This design was run with a modified .lib file in place of the original IHP SG13G2 PDK's. Gate delays, capacitances and power were changed (see the excerpt below), so these are not the results of the original IHP SG13G2. The PDK's .lef, .gds and wire RC files are unchanged.

--- config.mk ---
export PLATFORM = ihp-sg13g2
export DESIGN_NAME = uart_port_arbiter
export DESIGN_NICKNAME = d
export VERILOG_FILES = /design/src/rtl/uart_port_arbiter.sv
export SDC_FILE = /design/constraint.sdc
export NUM_CORES = 1
export LEC_CHECK = 0
export ABC_AREA = 1
export BUFFER_PORTS_ARGS = -buffer_cell sg13g2_buf_2
export CORE_MARGIN = 30
export CORE_UTILIZATION = 47
export DETAILED_ROUTE_END_ITERATION = 10
export GPL_ROUTABILITY_DRIVEN = 0
export GPL_TIMING_DRIVEN = 0
export LIB_FILES = /design/modified/sg13g2_stdcell_typ_1p20V_25C.lib
export PLACE_DENSITY = 0.82
export SYNTH_ARGS = -nofsm -noshare
export SYNTH_HDL_FRONTEND = slang
export SYNTH_SLANG_ARGS = --single-unit
--- constraint.sdc ---
create_clock -name clk -period 1.2 [get_ports clk]
set_clock_uncertainty 0.15 [all_clocks]
set_input_delay 0.18 -clock clk [delete_from_list [all_inputs] [get_ports clk]]
set_output_delay 0.18 -clock clk [all_outputs]
set_load 0.05 [all_outputs]
--- src/rtl/uart_port_arbiter.sv ---
// Two-port arbiter sharing one UART buffer controller. RX and TX are arbitrated
// independently with round-robin fairness; each access is a 3-cycle non-blocking poll.
module uart_port_arbiter (
    input  logic       clk,
    input  logic       reset,
    input  logic       p0_rx_req,
    input  logic       p1_rx_req,
    output logic       p0_rx_done,
    output logic       p1_rx_done,
    output logic       p0_rx_hit,
    output logic       p1_rx_hit,
    output logic [7:0] p0_rx_data,
    output logic [7:0] p1_rx_data,
    input  logic       p0_tx_req,
    input  logic       p1_tx_req,
    input  logic [7:0] p0_tx_data,
    input  logic [7:0] p1_tx_data,
    output logic       p0_tx_done,
    output logic       p1_tx_done,
    output logic       p0_tx_hit,
    output logic       p1_tx_hit,
    output logic       uart_out_valid,
    input  logic [7:0] uart_out_data,
    input  logic       uart_out_ready,
    output logic       uart_in_valid,
    output logic [7:0] uart_in_data,
    input  logic       uart_in_ready,
    output logic       rx_owner,
    output logic       tx_owner
);

    typedef enum logic [1:0] {
        S_IDLE  = 2'd0,
        S_ISSUE = 2'd1,
        S_WAIT  = 2'd2
    } state_t;

    state_t     r_rx_state;
    state_t     w_rx_next;
    state_t     r_tx_state;
    state_t     w_tx_next;
    logic       r_rx_last;
    logic       r_rx_owner;
    logic       r_tx_last;
    logic       r_tx_owner;
    logic [7:0] r_tx_byte;
    logic       w_rx_any;
    logic       w_tx_any;
    logic       w_rx_grant;
    logic       w_tx_grant;
    logic       w_rx_wait;
    logic       w_tx_wait;

    // Both requesting: the port that did not win last time; otherwise whoever asks.
    function automatic logic rr_pick(input logic req0, input logic req1, input logic last);
        return (req0 && req1) ? ~last : req1;
    endfunction

    assign w_rx_any   = p0_rx_req | p1_rx_req;
    assign w_tx_any   = p0_tx_req | p1_tx_req;
    assign w_rx_grant = rr_pick(p0_rx_req, p1_rx_req, r_rx_last);
    assign w_tx_grant = rr_pick(p0_tx_req, p1_tx_req, r_tx_last);

    always_ff @(posedge clk) begin
        if (reset) begin
            r_rx_state <= S_IDLE;
            r_tx_state <= S_IDLE;
        end else begin
            r_rx_state <= w_rx_next;
            r_tx_state <= w_tx_next;
        end
    end

    always_ff @(posedge clk) begin
        if (reset) begin
            r_rx_last  <= 1'b1;
            r_rx_owner <= 1'b0;
            r_tx_last  <= 1'b1;
            r_tx_owner <= 1'b0;
            r_tx_byte  <= 8'h00;
        end else begin
            if (r_rx_state == S_IDLE && w_rx_any) begin
                r_rx_owner <= w_rx_grant;
                r_rx_last  <= w_rx_grant;
            end
            if (r_tx_state == S_IDLE && w_tx_any) begin
                r_tx_owner <= w_tx_grant;
                r_tx_last  <= w_tx_grant;
                r_tx_byte  <= w_tx_grant ? p1_tx_data : p0_tx_data;
            end
        end
    end

    always_comb begin
        w_rx_next = r_rx_state;
        w_tx_next = r_tx_state;
        case (r_rx_state)
            S_IDLE:  w_rx_next = w_rx_any ? S_ISSUE : S_IDLE;
            S_ISSUE: w_rx_next = S_WAIT;
            default: w_rx_next = S_IDLE;
        endcase
        case (r_tx_state)
            S_IDLE:  w_tx_next = w_tx_any ? S_ISSUE : S_IDLE;
            S_ISSUE: w_tx_next = S_WAIT;
            default: w_tx_next = S_IDLE;
        endcase
    end

    // A reset landing in WAIT abandons the access, so completion is masked by reset.
    always_comb begin
        w_rx_wait      = (r_rx_state == S_WAIT) && !reset;
        w_tx_wait      = (r_tx_state == S_WAIT) && !reset;
        uart_out_valid = (r_rx_state == S_ISSUE) && !reset;
        uart_in_valid  = (r_tx_state == S_ISSUE) && !reset;
        uart_in_data   = uart_in_valid ? r_tx_byte : 8'h00;
        p0_rx_done     = w_rx_wait && !r_rx_owner;
        p1_rx_done     = w_rx_wait &&  r_rx_owner;
        p0_rx_hit      = p0_rx_done && uart_out_ready;
        p1_rx_hit      = p1_rx_done && uart_out_ready;
        p0_rx_data     = p0_rx_done ? uart_out_data : 8'h00;
        p1_rx_data     = p1_rx_done ? uart_out_data : 8'h00;
        p0_tx_done     = w_tx_wait && !r_tx_owner;
        p1_tx_done     = w_tx_wait &&  r_tx_owner;
        p0_tx_hit      = p0_tx_done && uart_in_ready;
        p1_tx_hit      = p1_tx_done && uart_in_ready;
        rx_owner       = r_rx_owner;
        tx_owner       = r_tx_owner;
    end

endmodule
--- ihp-sg13g2_excerpts/config.mk ---
# From ihp-sg13g2/config.mk (excerpt)
# The design's config.mk overrides what is set with ?=.
export DONT_USE_CELLS += \
sg13g2_lgcp_1 \
sg13g2_sighold \
sg13g2_slgcp_1 \
sg13g2_dfrbp_2
export IO_PLACER_V ?= Metal2
export IO_PLACER_H ?= Metal3
export MIN_ROUTING_LAYER    ?= Metal2
export MAX_ROUTING_LAYER    ?= Metal5
--- ihp-sg13g2_excerpts/tech.lef ---
# From ihp-sg13g2/lef/sg13g2_tech.lef (excerpt)
LAYER Metal1
  TYPE ROUTING ;
  DIRECTION HORIZONTAL ;
  PITCH 0.42 ;
  WIDTH 0.16 ;
END Metal1
LAYER Metal2
  TYPE ROUTING ;
  DIRECTION VERTICAL ;
  PITCH 0.48 ;
  WIDTH 0.20 ;
END Metal2
LAYER Metal3
  TYPE ROUTING ;
  DIRECTION HORIZONTAL ;
  PITCH 0.42 ;
  WIDTH 0.20 ;
END Metal3
LAYER Metal4
  TYPE ROUTING ;
  DIRECTION VERTICAL ;
  PITCH 0.48 ;
  WIDTH 0.20 ;
END Metal4
LAYER Metal5
  TYPE ROUTING ;
  DIRECTION HORIZONTAL ;
  PITCH 0.42 ;
  WIDTH 0.20 ;
END Metal5
# From ihp-sg13g2/lef/sg13g2_stdcell.lef (excerpt)
SITE CoreSite
  CLASS CORE ;
  SIZE 0.48 BY 3.78 ;
END CoreSite
--- ihp-sg13g2_excerpts/setRC.tcl ---
# From ihp-sg13g2/setRC.tcl (excerpt)
# kohm/um and pF/um, for estimates until the routed wires are extracted.
set_layer_rc -layer Metal2 -resistance 2.53519E-03 -capacitance 1.69121E-04
set_layer_rc -layer Metal3 -resistance 1.54329E-03 -capacitance 1.82832E-04
set_layer_rc -layer Metal4 -resistance 6.31424E-04 -capacitance 1.66454E-04
set_layer_rc -layer Metal5 -resistance 6.84051E-04 -capacitance 8.57431E-05
set_wire_rc -signal -resistance 2.07259E-03 -capacitance 1.73072E-04
set_wire_rc -clock -resistance 2.48603E-03 -capacitance 1.44812E-04
--- ihp-sg13g2_excerpts/modified/cells.lib ---
/* modified .lib: these are not the original PDK's values */
/* An excerpt, not the whole library; the values are the modified ones that the flow read. It holds,
   for a selection of cell families, the type with the most total area after synthesis (run 1). Some
   cells of the worst setup path after synthesis (run 1) are included. Delay tables are given for
   some arcs of that path, cut to the rows and columns near its slews and loads. Further tables are
   examples, with their first few index points only. Everything else is left out. */
/* /design/modified/sg13g2_stdcell_typ_1p20V_25C.lib (modified) */
library (sg13g2_stdcell_typ_1p20V_25C) {
  delay_model : table_lookup;
  capacitive_load_unit (1,pf);
  leakage_power_unit : "1pW";
  time_unit : "1ns";
  voltage_unit : "1V";
  input_threshold_pct_fall : 50;
  input_threshold_pct_rise : 50;
  nom_voltage : 1.2;
  output_threshold_pct_fall : 50;
  output_threshold_pct_rise : 50;
  slew_lower_threshold_pct_fall : 20;
  slew_lower_threshold_pct_rise : 20;
  slew_upper_threshold_pct_fall : 80;
  slew_upper_threshold_pct_rise : 80;
  power_lut_template (POWER_7x7ds1) {
    variable_1 : input_transition_time;
    variable_2 : total_output_net_capacitance;
  }
  lu_table_template (TIMING_DELAY_7x7ds1) {
    variable_1 : input_net_transition;
    variable_2 : total_output_net_capacitance;
  }
  power_lut_template (passive_POWER_7x1ds1) {
    variable_1 : input_transition_time;
  }
  cell (sg13g2_a21oi_1) {
    area : 9.072;
    cell_leakage_power : 148.82;
    pin (Y) {
      direction : "output";
      function : "!((A1*A2)+B1)";
      timing () {
        related_pin : "A1";
        timing_sense : negative_unate;
        timing_type : combinational;
        cell_rise (TIMING_DELAY_7x7ds1) {
          index_1 ("0.0186, 0.0966, 0.174");
          index_2 ("0.001, 0.0234, 0.039");
          values ( \
            "0.0609833, 0.232314, 0.349357", \
            "0.0944421, 0.274511, 0.392105", \
            "0.112758, 0.309988, 0.429078" \
          );
        }
      }
    }
    pin (A1) {
      direction : "input";
      capacitance : 0.00337559;
    }
    pin (A2) {
      direction : "input";
      capacitance : 0.00341543;
    }
    pin (B1) {
      direction : "input";
      capacitance : 0.00322368;
    }
  }
  cell (sg13g2_and2_1) {
    area : 9.072;
    cell_leakage_power : 254.579;
    pin (X) {
      direction : "output";
      function : "(A*B)";
      timing () {
        related_pin : "A";
        timing_sense : positive_unate;
        timing_type : combinational;
        cell_rise (TIMING_DELAY_7x7ds1) {
          index_1 ("0.0186, 0.0966, 0.174");
          index_2 ("0.001, 0.0234");
          values ( \
            "0.0775681, 0.158046", \
            "0.11523, 0.196847", \
            "0.139945, 0.222528" \
          );
        }
      }
    }
    pin (A) {
      direction : "input";
      capacitance : 0.00322905;
    }
    pin (B) {
      direction : "input";
      capacitance : 0.00322087;
    }
  }
  cell (sg13g2_buf_8) {
    area : 23.5872;
    cell_leakage_power : 921.278;
    pin (X) {
      direction : "output";
      function : "A";
      timing () {
        related_pin : "A";
        timing_sense : positive_unate;
        timing_type : combinational;
        cell_fall (TIMING_DELAY_7x7ds1) {
          index_1 ("0.0186, 0.0966");
          index_2 ("0.001, 0.1872, 0.312");
          values ( \
            "0.105278, 0.214735, 0.274384", \
            "0.167331, 0.278808, 0.338557" \
          );
        }
      }
    }
    pin (A) {
      direction : "input";
      capacitance : 0.00856578;
    }
  }
  cell (sg13g2_dfrbpq_1) {
    area : 48.9888;
    cell_leakage_power : 643.25;
    pin (Q) {
      direction : "output";
      function : "IQ";
      timing () {
        related_pin : "CLK";
        timing_sense : non_unate;
        timing_type : rising_edge;
        cell_rise (TIMING_DELAY_7x7ds1) {
          index_1 ("0.0186, 0.0966");
          index_2 ("0.001, 0.0234");
          values ( \
            "0.187574, 0.265867", \
            "0.23266, 0.311642" \
          );
        }
      }
    }
    pin (CLK) {
      direction : "input";
      capacitance : 0.0034621;
      internal_power () {
        rise_power (passive_POWER_7x1ds1) {
          index_1 ("0.0186, 0.0966");
          values ( \
            "0.0110468, 0.0106605" \
          );
        }
      }
    }
    pin (D) {
      direction : "input";
      capacitance : 0.00177452;
    }
    pin (RESET_B) {
      direction : "input";
      capacitance : 0.00635832;
    }
    ff (IQ,IQN) {
      clear : "RESET_B'";
      clocked_on : "CLK";
      next_state : "D";
    }
  }
  cell (sg13g2_inv_1) {
    area : 5.4432;
    cell_leakage_power : 129.157;
    pin (Y) {
      direction : "output";
      function : "!(A)";
      timing () {
        related_pin : "A";
        timing_sense : negative_unate;
        timing_type : combinational;
        cell_fall (TIMING_DELAY_7x7ds1) {
          index_1 ("0.6408, 1.263");
          index_2 ("0.001, 0.0234, 0.039");
          values ( \
            "0.083392, 0.280873, 0.359039", \
            "0.107989, 0.386258, 0.498069" \
          );
        }
      }
    }
    pin (A) {
      direction : "input";
      capacitance : 0.00352696;
    }
  }
  cell (sg13g2_nand2_1) {
    area : 7.2576;
    cell_leakage_power : 78.8082;
    pin (Y) {
      direction : "output";
      function : "!(A*B)";
      timing () {
        related_pin : "A";
        timing_sense : negative_unate;
        timing_type : combinational;
        cell_rise (TIMING_DELAY_7x7ds1) {
          index_1 ("0.0186, 0.0966, 0.174");
          index_2 ("0.001, 0.0234, 0.039");
          values ( \
            "0.0238539, 0.0912033, 0.136601", \
            "0.0458909, 0.135989, 0.183006", \
            "0.0568883, 0.171473, 0.224106" \
          );
        }
      }
      internal_power () {
        related_pin : "B";
        rise_power (POWER_7x7ds1) {
          index_1 ("0.0186, 0.0966");
          index_2 ("0.001, 0.0234, 0.039");
          values ( \
            "0.00149616, 0.00160932, 0.00159039", \
            "0.00137915, 0.00150491, 0.00150889" \
          );
        }
      }
    }
    pin (A) {
      direction : "input";
      capacitance : 0.00409802;
    }
    pin (B) {
      direction : "input";
      capacitance : 0.00422893;
    }
  }
  cell (sg13g2_nor2_1) {
    area : 7.2576;
    cell_leakage_power : 87.8989;
    pin (Y) {
      direction : "output";
      function : "!(A+B)";
      timing () {
        related_pin : "B";
        timing_sense : negative_unate;
        timing_type : combinational;
        cell_rise (TIMING_DELAY_7x7ds1) {
          index_1 ("0.174, 0.3294");
          index_2 ("0.039, 0.0648");
          values ( \
            "0.350884, 0.509999", \
            "0.42351, 0.587687" \
          );
        }
      }
      internal_power () {
        related_pin : "B";
        rise_power (POWER_7x7ds1) {
          index_1 ("0.0186, 0.0966");
          index_2 ("0.001, 0.0234, 0.039");
          values ( \
            "0.00197527, 0.00234472, 0.00234694", \
            "0.0019015, 0.00212074, 0.00215215" \
          );
        }
      }
    }
    pin (A) {
      direction : "input";
      capacitance : 0.00316231;
    }
    pin (B) {
      direction : "input";
      capacitance : 0.00303582;
    }
  }
  cell (sg13g2_nor3_1) {
    area : 9.072;
    pin (Y) {
      direction : "output";
      function : "!(A+B+C)";
      timing () {
        related_pin : "A";
        timing_sense : negative_unate;
        timing_type : combinational;
        cell_rise (TIMING_DELAY_7x7ds1) {
          index_1 ("0.0186, 0.0966, 0.174");
          index_2 ("0.039, 0.0648");
          values ( \
            "0.440992, 0.682156", \
            "0.470749, 0.712758", \
            "0.494196, 0.736288" \
          );
        }
      }
    }
    pin (A) {
      direction : "input";
      capacitance : 0.00313142;
    }
    pin (B) {
      direction : "input";
      capacitance : 0.00314315;
    }
    pin (C) {
      direction : "input";
      capacitance : 0.00301471;
    }
  }
  cell (sg13g2_tiehi) {
    area : 7.2576;
    cell_leakage_power : 60.9694;
    pin (L_HI) {
      direction : "output";
      function : "1";
    }
  }
}
Results with the modified .lib:
# The excerpt's cells in the synthesized netlist (run 1)
# synth_cells_by_type
lib_cell	n	area_um2
dfrbpq_1	16	783.8
nor2_1	49	355.6
nand2_1	36	261.3
inv_1	26	141.5
buf_8	4	94.3
nor3_1	6	54.4
a21oi_1	1	9.1
and2_1	1	9.1
tiehi	1	7.3
types not in the excerpt (10)	30	330.2
total	170	2046.6

# Cell delays on the worst setup path before layout (run 1)
# OpenSTA, ideal clock, no wires.
# synth_launch
kind	input to output
port_arrival_ns	0.1800
# synth_path_arcs
lib_cell	pins	edges	input_slew_ns	fanout	load_pF	cell_delay_ns
buf_8	A to X	fall to fall	0.0000	10	0.0422	0.1146
nor3_1	A to Y	fall to rise	0.0512	2	0.0536	0.5900
inv_1	A to Y	rise to fall	0.7353	8	0.0237	0.2983
nor2_1	B to Y	fall to rise	0.2259	1	0.0500	0.4437
# synth_capture
arrival_ns	1.6267
required_time_ns	0.8700
slack_ns	-0.7567

Results with the modified .lib:
==> impl_metrics.toml, run 1 <==
[outcome]
status = "did not finish"
stop_stage = "clock tree synthesis (4_1_cts)"
stop_error = "[ERROR DPL-0033] detailed placement checks failed during check placement."

[clock_network]
cts-buffers-inserted = 5
cts_resized = 123
cts_htree_levels = 2
cts_sinks = 16
post-cts-setup-buffers = 14
clock-root-buffer = "buf_2"
cts.hold.buffers_added = 13
clk_path_buf_depth = 2

[yosys]
ys_seq_elements = 16
netlist-cell-type-count = 19
synth_flop_cell = "dfrbpq_1"
seq_area_frac_synth_pct = 38.30
syn_inst = 170
syn-cell-area_mm2 = 0.002047
post_synth.cell_area_avg_um2 = 12.04
yosys_warnings = 1

[die]
initial_core_util_pct = 48.79
die_h_um = 126.0
fp.dieW_um = 126.0
floorplan.rows = 17
io_pins = 68

[place]
io_buffers = 65
place_ws_ps = -697.4
dp_hpwl_um = 5003
## kinds of logic after synthesis
kind of cell    share of synthesized area (%)
compound gates                         0.4433
buf+inv                                 15.16
flops                                   38.30
other cells                            0.3546
simple gates                            45.74
## stage by stage
stage	cells	cell area, µm²
floorplan	185	2346
global placement	250	2936
detailed placement	259	3001
## cell usage after synthesis, drive strengths merged, types with 2 or more instances
library cell | number | area share [%]
buf | 7 | 7.7
dfrbpq | 16 | 38
inv | 27 | 7.4
nand2 | 39 | 14
nand3 | 9 | 4.0
nand4 | 2 | 1.1
nor2 | 50 | 18
nor2b | 9 | 4.0
nor3 | 6 | 2.7
==> run 2, diff against run 1 <==
--- a/config.mk
+++ b/config.mk
@@ -7,13 +7,13 @@
 export LEC_CHECK = 0
 export ABC_AREA = 1
 export BUFFER_PORTS_ARGS = -buffer_cell sg13g2_buf_2
-export CORE_MARGIN = 30
-export CORE_UTILIZATION = 47
+export CORE_AREA = 30 30 121 124
 export DETAILED_ROUTE_END_ITERATION = 10
+export DIE_AREA = 0 0 151 154
 export GPL_ROUTABILITY_DRIVEN = 0
 export GPL_TIMING_DRIVEN = 0
 export LIB_FILES = /design/modified/sg13g2_stdcell_typ_1p20V_25C.lib
-export PLACE_DENSITY = 0.82
+export PLACE_DENSITY_LB_ADDON = 0.15
 export SYNTH_ARGS = -nofsm -noshare
 export SYNTH_HDL_FRONTEND = slang
 export SYNTH_SLANG_ARGS = --single-unit
Results with the modified .lib:
==> run 2 against run 1 <==
Effect of this change: area after synthesis is the same; synthesized cell count is the same; the flow now finishes, with violations (setup timing).
==> impl_metrics.toml, run 2 <==
[outcome]
status = "complete, but fails checks"
failed_checks = "setup timing"

[yosys]
yosys_warnings = 1
synth_most_common_cell = "nor2_1"
seq_area_frac_synth_pct = 38.30
synth_flop_cell = "dfrbpq_1"
synth_top_area_share_pct = 38.30
syn_inst = 170
netlist-cell-type-count = 19
synth_area_leaders = "dfrbpq_1 38%, nor2_1 17%, nand2_1 13%"
post_synth.cell_area_avg_um2 = 12.04
ys_seq_elements = 16
yosys.area.top_type = "dfrbpq_1"
syn-cell-area_mm2 = 0.002047
synth_common_cells = "49 x nor2_1, 36 x nand2_1, 26 x inv_1"

[routing]
routed_wirelength_um = 6919
avgViaCountPerCell = 4.446
metal2Wirelength_um = 3809
drc = 0
drt_first_pass_iters = 3
wl_per_cell_um = 23.53
metal3_wirelength_um = 3082
antenna_violating_nets_post_route = 0
vias = 1307
drtIter0Drc = 33
dr_wl_metal4_um = 28

[global_route]
track_usage_pct = 3.923
grt_max_degree = 9
overflow = 0
grt_antenna_before_repair = 0
grt_pass1_vias = 1358
grt_pass1_wl_um = 9489

[hold_path]
min-delay-start = "p0_tx_data[1]"
hp-class = "in -> reg"
hold-path-cell-count = 4
hold_end = "r_tx_byte[1]"

[die]
design.die.area_mm2 = 0.02325
floorplan.rows = 24
core_area_mm2 = 0.008230
fp.dieW_um = 151
io_pins = 68
num_tap_cells = 0
initial_core_util_pct = 24.87
die_h_um = 154

[timing]
worst_pin_slew_ps = 354.7
fin_tns_setup_ps = -15860
final.period_utilization_pct = 144.9
rsz0062_at_grt = "yes"
fmax_ghz = 0.5751
slew_violations = 0
hold_viol = 0
relSlewSlack_pct = 85.85
drv_fanout = 0
setup_viol = 45
final.min_clock_period_ps = 1739
setup_ws_ps = -538.8

[run]
max_cap_violations = 0

[finish]
regMostFlops = "r_tx_byte"
layout_common_cells = "43 x buf_8, 38 x nor2_2, 34 x buf_2, 21 x nand2_2, 20 x inv_1"
diodes = 0
largest_register_ffs = 8
top_regs = "r_tx_byte (8), r_rx_state (2), r_tx_state (2)"
fillers = 475
final_common_cell = "buf_8"
drive_gt1_share_pct = 58.16
fin_area_mm2 = 0.004277
nNetsFinal = 325
synthToLayoutAreaGrowth_pct = 109.0

[pwr]
power_density_mw_per_mm2 = 344.7
p_leak_nw = 334.0
vdd_drop_max_mv = 3.790
total_power_mw = 1.474

[worst_setup_path]
end_kind = "output port"
reg2reg_to = "r_tx_byte[7]"
r2r-start = "r_tx_state[0]"
worst_setup_path_start_kind = "flip-flop"
critPathRequiredTime_ps = 870
crit_type = "reg -> out"
worstPathMaxFanout = 8
worstPathArrival_ps = 1410
reg2reg_slack_ps = -140
reg2regPathDepth = 7

[place]
dp_hpwl_um = 5330
io_buffers = 65
post_dp_cell_area_mm2 = 0.003001

[clock_network]
clock-root-buffer = "buf_4"
clkTransAtPathRegs_ps = 70
cts-buffers-inserted = 5
clk_path_buf_depth = 2
cts_htree_levels = 2
cts_sinks = 16
cts_tree = "built"
clk_latency_ps = 340
==> run 2: cell counts after synthesis <==
Identical to the previous run, type by type.
==> run 2: layout make-up <==
cell class / count / area, µm² / area share [%]
repair buffers: 102 / 1689 / 39.50
multi-input cells: 119 / 1188 / 27.79
flip-flops and latches: 16 / 796.5 / 18.63
plain buffers: 6 / 206.8 / 4.837
inverters: 27 / 185.1 / 4.328
tie cells: 16 / 116.1 / 2.715
clock buffers: 8 / 94.35 / 2.206
==> run 2: how the worst max path moves through the flow <==
stage / from / end / slack (ps) / depth (start not counted)
after floorplan: reset / uart_in_data[0] / -160 / 4
after global placement: reset / p1_tx_hit / -250 / 6
after detailed placement: reset / p1_tx_hit / -750 / 7
after CTS: rx_owner / p0_rx_data[4] / -560 / 6
after global routing: rx_owner / p0_rx_data[2] / -660 / 6
final: rx_owner / p0_rx_data[4] / -540 / 6
==> run 2: metal layers <==
layer	track usage (%)	vias up	part of all wire [%]
Metal1	-	747	-
Metal2	9.388	550	55
Metal3	6.560	10	45
Metal4	0	0	0.40
Metal5	0	-	0
==> run 2: through the flow <==
step | cells | util (%) | hold WS, ps | worst slack (ps)
2_1_floorplan | 185 | - | 176.4 | -159.6
4_1_cts | 280 | 48.10 | 0.9231 | -562.9
3_3_place_gp | 250 | 35.67 | 185.9 | -251.1
5_1_grt | 294 | 51.96 | 1.999 | -659.3
3_5_place_dp | 259 | 36.46 | 187.2 | -749.0
6_report | 294 | 51.96 | 10.54 | -538.8
==> run 2: cells by family after synthesis <==
kind of cell	share of synthesized area, %
other	0.3546
buffers and inverters	15.16
AND/OR/NAND/NOR	45.74
flip-flops	38.30
AO/OA/AOI/OAI	0.4433
==> run 2: power by group <==
group	internal (mW)	total (mW)	switching (mW)
clock network	0.113	0.266	0.153
registers	0.778	0.797	0.0186
logic	0.166	0.411	0.245
==> run 2: what timing repair did <==
action / in CTS / in global routing
gates resized for setup: 106 / 40
endpoints found under the setup margin: 47 / 47
hold endpoints to repair: 7 / 1
setup buffers: 5 / 14
hold buffers: 8 / 1
gates cloned: 0 / 0
pin swaps: 23 / 24
==> run 2: worst max-delay path: stages (launching register included) <==
cell and delay, ps:
dfrbpq_2 250, inv_2 40, nand4_1 160, buf_8 220, buf_16 150, nor2_2 80
buf_8 170
Power figures use the tool's default switching activity.
==> run 3, diff against run 2 <==
--- a/config.mk
+++ b/config.mk
@@ -14,6 +14,8 @@
 export GPL_TIMING_DRIVEN = 0
 export LIB_FILES = /design/modified/sg13g2_stdcell_typ_1p20V_25C.lib
 export PLACE_DENSITY_LB_ADDON = 0.15
+export SETUP_SLACK_MARGIN = 0.5
+export SKIP_LAST_GASP = 1
 export SYNTH_ARGS = -nofsm -noshare
 export SYNTH_HDL_FRONTEND = slang
 export SYNTH_SLANG_ARGS = --single-unit
Results with the modified .lib:
==> run 3 against run 2 <==
Effect of this change: the run ends with hold timing, setup timing unresolved; worst hold slack got worse by 19 ps; via count increased by 0.92%; setup slack got worse by 2.0 ps; register-to-register slack about the same; power increased by 2.7%; critical path depth unchanged; sequential share of layout area decreased by 0.69 points; design area increased by 3.9%; non-clock buffer count increased by 1; core utilization increased by 2.0 points; count of clock-buffer cells in the layout unchanged; first-iteration DRC count increased by 21%.
==> impl_metrics.toml, run 3 (synthesized netlist as in run 2, its figures left out) <==
[pwr]
power_density_mw_per_mm2 = 340.9
vdd_drop_max_mv = 2.508
p_leak_nw = 330.1

[die]
design.die.area_mm2 = 0.02325
core_area_mm2 = 0.008230
floorplan.rows = 24
initial_core_util_pct = 24.87
io_pins = 68
num_tap_cells = 0
die_h_um = 154
fp.dieW_um = 151

[routing]
wl_per_cell_um = 23.77
antenna_violating_nets_post_route = 0
drtIter0Drc = 40
vias = 1319
avgViaCountPerCell = 4.471
routed_wirelength_um = 7012
drc = 0
dr_wl_metal4_um = 68
metal2Wirelength_um = 3573
drt_first_pass_iters = 4
metal3_wirelength_um = 3370

[clock_network]
cts-buffers-inserted = 5
clkTransAtPathRegs_ps = 70
clock-root-buffer = "buf_4"
cts_htree_levels = 2
cts_tree = "built"
clk_path_buf_depth = 2
clk_latency_ps = 340
cts_sinks = 16

[timing]
hold_viol = 3
setup_ws_ps = -540.9
relSlewSlack_pct = 85.64
slew_violations = 0
rsz0062_at_grt = "yes"
final.min_clock_period_ps = 1741
setup_viol = 45
final.period_utilization_pct = 145.1
hold_slack_ps = -8.844
worst_pin_slew_ps = 360.0
drv_fanout = 0
fmax_ghz = 0.5744
fin_tns_setup_ps = -16130

[worst_setup_path]
worstPathMaxFanout = 8
end_kind = "output port"
r2r-start = "r_tx_state[1]"
reg2regPathDepth = 8
critPathRequiredTime_ps = 870
reg2reg_slack_ps = -140
worst_setup_path_start_kind = "flip-flop"
worstPathArrival_ps = 1410
crit_type = "reg -> out"
reg2reg_to = "r_tx_byte[0]"

[global_route]
grt_max_degree = 9
overflow = 0
track_usage_pct = 4.087
grt_pass1_wl_um = 10050
grt_pass1_vias = 1445
grt_antenna_before_repair = 0

[finish]
fillers = 464
nNetsFinal = 326
seq_area_um2 = 796.5
final_common_cell = "buf_8"
fin_area_mm2 = 0.004442
layout_common_cells = "44 x buf_8, 39 x nor2_2, 35 x buf_2, 21 x nand2_2, 21 x buf_1"
largest_register_ffs = 8
diodes = 0
multi_input_area_mm2 = 0.001201
drive_gt1_share_pct = 61.02
regMostFlops = "r_tx_byte"
top_regs = "r_tx_byte (8), r_rx_state (2), r_tx_state (2)"
synthToLayoutAreaGrowth_pct = 117.0

[place]
post_dp_cell_area_mm2 = 0.003135
dp_hpwl_um = 5279
io_buffers = 65

[outcome]
status = "complete, but fails checks"
failed_checks = "hold timing, setup timing"

[hold_path]
min-delay-start = "p0_tx_data[6]"
hp-class = "in -> reg"
hold_end = "r_tx_byte[6]"
hold-path-cell-count = 4

[run]
max_cap_violations = 0
==> run 3: changes by cell type in the layout (fill, tap and decap cells not counted), moves of 2 or more <==
cell	previous run	this run
buf_1	18	21
dlygate4sd3_1	9	0
buf_16	7	12
inv_8	1	3
==> run 3: layer usage <==
metal	share of wire [%]	vias to the layer above	GRT usage [%]
Metal1	-	753	-
Metal2	51	557	9.174
Metal3	48	9	7.320
Metal4	0.97	0	0
Metal5	0	-	0
==> run 3: critical path: stages, from the launching register on <==
cell and delay (ps):
dfrbpq_2 260, inv_4 40, nand4_1 160, buf_8 210
buf_16 150, nor2_2 90, buf_8 170
==> run 3: worst max-delay path by stage <==
| stage | cells after the start | slack (ps) | end | from |
|---|---|---|---|---|
| 3_3_place_gp | 6 | -270 | p0_tx_hit | reset |
| 3_5_place_dp | 8 | -1100 | p0_tx_hit | reset |
| 4_1_cts | 5 | -550 | p1_rx_data[3] | rx_owner |
| 5_1_grt | 5 | -640 | p1_rx_data[1] | rx_owner |
| 6_report | 6 | -540 | p0_rx_data[0] | r_rx_state[0] |
| 2_1_floorplan | 4 | -160 | uart_in_data[0] | reset |
==> run 3: power by group <==
group          switching (mW)  internal, mW  total [mW]
Combinational           0.258         0.195       0.452
Clock                   0.152         0.113       0.266
Sequential             0.0182         0.778       0.796
==> run 3: metrics by stage <==
stage	hold slack, ps	power [mW]	utilization, %	std cells	worst slack [ps]
after detailed placement	185.0	1.138	38.10	259	-1098
after floorplan	170.8	1.051	-	185	-159.3
final	-8.844	1.514	53.97	295	-540.9
after global placement	186.6	1.124	37.30	250	-266.4
after global routing	-36.46	1.586	53.97	295	-641.2
after CTS	-17.98	1.488	51.83	287	-554.2
==> run 3: repair_timing <==
item | in CTS | in global routing
pin swaps | 34 | 12
setup buffers | 20 | 8
endpoints found under the setup margin | 51 | 52
resized for setup | 113 | 21
hold endpoints to repair | 5 | 5
==> run 3: final cells by class <==
| cell class | count | share of cell area (%) |
|---|---|---|
| Sequential cell | 16 | 17.93 |
| Buffer | 7 | 5.188 |
| Timing Repair Buffer | 102 | 40.52 |
| Multi-Input combinational cell | 119 | 27.04 |
| Tie cell | 16 | 2.614 |
| Clock buffer | 8 | 2.124 |
| Inverter | 27 | 4.575 |
==> run 4, diff against run 3 <==
--- a/config.mk
+++ b/config.mk
@@ -13,7 +13,7 @@
 export GPL_ROUTABILITY_DRIVEN = 0
 export GPL_TIMING_DRIVEN = 0
 export LIB_FILES = /design/modified/sg13g2_stdcell_typ_1p20V_25C.lib
-export PLACE_DENSITY_LB_ADDON = 0.15
+export PLACE_DENSITY_LB_ADDON = 0.25
 export SETUP_SLACK_MARGIN = 0.5
 export SKIP_LAST_GASP = 1
 export SYNTH_ARGS = -nofsm -noshare
Results with the modified .lib:
==> run 4 against run 3 <==
Effect of this change: via count is 1.4% lower; the flow still finishes with violations (hold timing, setup timing); design area down 1.0%; global-route usage up 0.25 points; routed wire length up 4.1%; clock power about the same; register-to-register slack better by 100 ps; power down 1.2%; die area stayed put; highest routed layer unchanged; combinational power shrank 4%; maximum frequency shrank 1.5%; worst hold slack got worse by 1.4 ps; flip-flop and latch count unchanged.
==> impl_metrics.toml, run 4 (synthesized netlist as in run 2, its figures left out) <==
[run]
max_cap_violations = 0

[place]
dp_hpwl_um = 5363
io_buffers = 65
post_dp_cell_area_mm2 = 0.003135

[worst_setup_path]
reg2reg_to = "r_tx_byte[5]"
reg2regPathDepth = 7
crit_family = "buffers and inverters"
worst_setup_path_start_kind = "flip-flop"
path_cells = "inv_2, nand4_1, buf_8, buf_16, nor2_2, buf_8"
slowest_delay_ps = 250
end_kind = "output port"
crit_path_end = "p0_rx_data[7]"
cpMostUsedCell = "buf_8"
reg2reg_slack_ps = -40
critPathRequiredTime_ps = 870
worstPathArrival_ps = 1440
cp.depth = 6
crit_type = "reg -> out"
crit_buf_inv = 4
crit_start = "r_rx_state[0]"
worstPathMaxFanout = 8
r2r-start = "r_tx_state[1]"
slowest_stage = "dfrbpq_2"

[finish]
fillers = 467
diodes = 0
largest_register_ffs = 8
multi_input_area_mm2 = 0.001187
top_regs = "r_tx_byte (8), r_rx_state (2), r_tx_state (2)"
fin_area_mm2 = 0.004396
regMostFlops = "r_tx_byte"
synthToLayoutAreaGrowth_pct = 114.8
fin_util_pct = 53.42
drive_gt1_share_pct = 60.27
nNetsFinal = 323
layout_common_cells = "46 x buf_8, 35 x nor2_2, 35 x buf_2, 21 x nand2_2, 20 x inv_1"
seq_area_um2 = 796.5
final_common_cell = "buf_8"

[timing]
slew_violations = 0
fmax_ghz = 0.5657
relSlewSlack_pct = 84.91
final.min_clock_period_ps = 1768
fin_tns_setup_ps = -15760
final.period_utilization_pct = 147.3
setup_ws_ps = -567.6
worst_pin_slew_ps = 378.3
hold_viol = 5
drv_fanout = 0
rsz0062_at_grt = "yes"
hold_slack_ps = -10.27
setup_viol = 44

[global_route]
busiest_layer = "Metal2"
track_usage_pct = 4.334
metal3_usage_pct = 6.731
grt_pass1_wl_um = 10540
grt_antenna_before_repair = 0
overflow = 0
grt_max_degree = 9
grt_pass1_vias = 1397
use_metal4_pct = 0
grt_util_metal2_pct = 11.02

[outcome]
status = "complete, but fails checks"
failed_checks = "hold timing, setup timing"

[clock_network]
cts_sinks = 16
cts_tree = "built"
clock-root-buffer = "buf_4"
cts-buffers-inserted = 5
clk_latency_ps = 340
cts_htree_levels = 2
clk_path_buf_depth = 2
clkTransAtPathRegs_ps = 70

[die]
initial_core_util_pct = 24.87
floorplan.rows = 24
io_pins = 68
fp.dieW_um = 151
num_tap_cells = 0
core_area_mm2 = 0.008230
die_h_um = 154
design.die.area_mm2 = 0.02325

[routing]
drtIter0Drc = 37
wl_per_cell_um = 24.99
avgViaCountPerCell = 4.455
vias = 1301
antenna_violating_nets_post_route = 0
routed_wirelength_um = 7298
drc = 0
drt_first_pass_iters = 4

[pwr]
vdd_drop_max_mv = 3.606
power_density_mw_per_mm2 = 340.2
total_power_mw = 1.496
p_leak_nw = 331.6

[hold_path]
hp-class = "in -> reg"
## run 4: cell types whose count changed in the layout (fill, tap and decap cells not counted)
cell     before  now
nor2b_1       6    8
buf_16       12   11
buf_8        44   46
nor3_2        5    6
buf_1        21   17
nor3_1        1    0
nor2_2       39   35
inv_4         3    2
nor2_1       11   15
nor2b_2       3    1
inv_2         1    2
## run 4: tightest hold or removal path: stages
cell and delay (ps):
buf_16 90, buf_1 140, nor2_1 50
## run 4: layer usage
layer,vias up,routed length (µm)
Metal1,745,-
Metal4,0,4
Metal3,2,3193
Metal2,554,4100
Metal5,-,0
## run 4: how the worst min path moves through the flow
stage	end	slack, ps	cells past startpoint	start
after CTS	r_tx_byte[3]	-20	4	p0_tx_data[3]
final	r_rx_state[0]	-10	3	reset
after global routing	r_tx_byte[3]	-30	4	p0_tx_data[3]
after detailed placement	r_tx_state[1]	190	1	r_tx_state[1]
after global placement	r_tx_state[1]	190	1	r_tx_state[1]
after floorplan	r_tx_state[1]	170	1	r_tx_state[1]
## run 4: through the flow
| step | worst slack (ps) | instances |
|---|---|---|
| floorplan | -159.3 | 185 |
| global placement | -247.8 | 250 |
| detailed placement | -1181 | 259 |
| CTS | -564.6 | 286 |
| global route | -668.3 | 292 |
| finish | -567.6 | 292 |
## run 4: repair_timing
action                                  in CTS  in global routing
endpoints found under the hold margin        6                  7
endpoints found under the setup margin      52                 52
gates resized for setup                    118                  9
setup buffers                               19                  6
pin swaps                                   38                  9
## run 4: layout make-up
type                       instances  share of cell area, %
timing repair buffer              99                  40.32
multi-input combinational        119                  26.99
sequential                        16                  18.12
buffer                             7                  5.241
inverter                          27                  4.540
tie                               16                  2.641
clock buffer                       8                  2.146
## run 4: power breakdown
part / switching, mW / internal (mW)
Combinational: 0.253 / 0.182
Clock: 0.150 / 0.113
Sequential: 0.0181 / 0.778
Total: 0.421 / 1.07
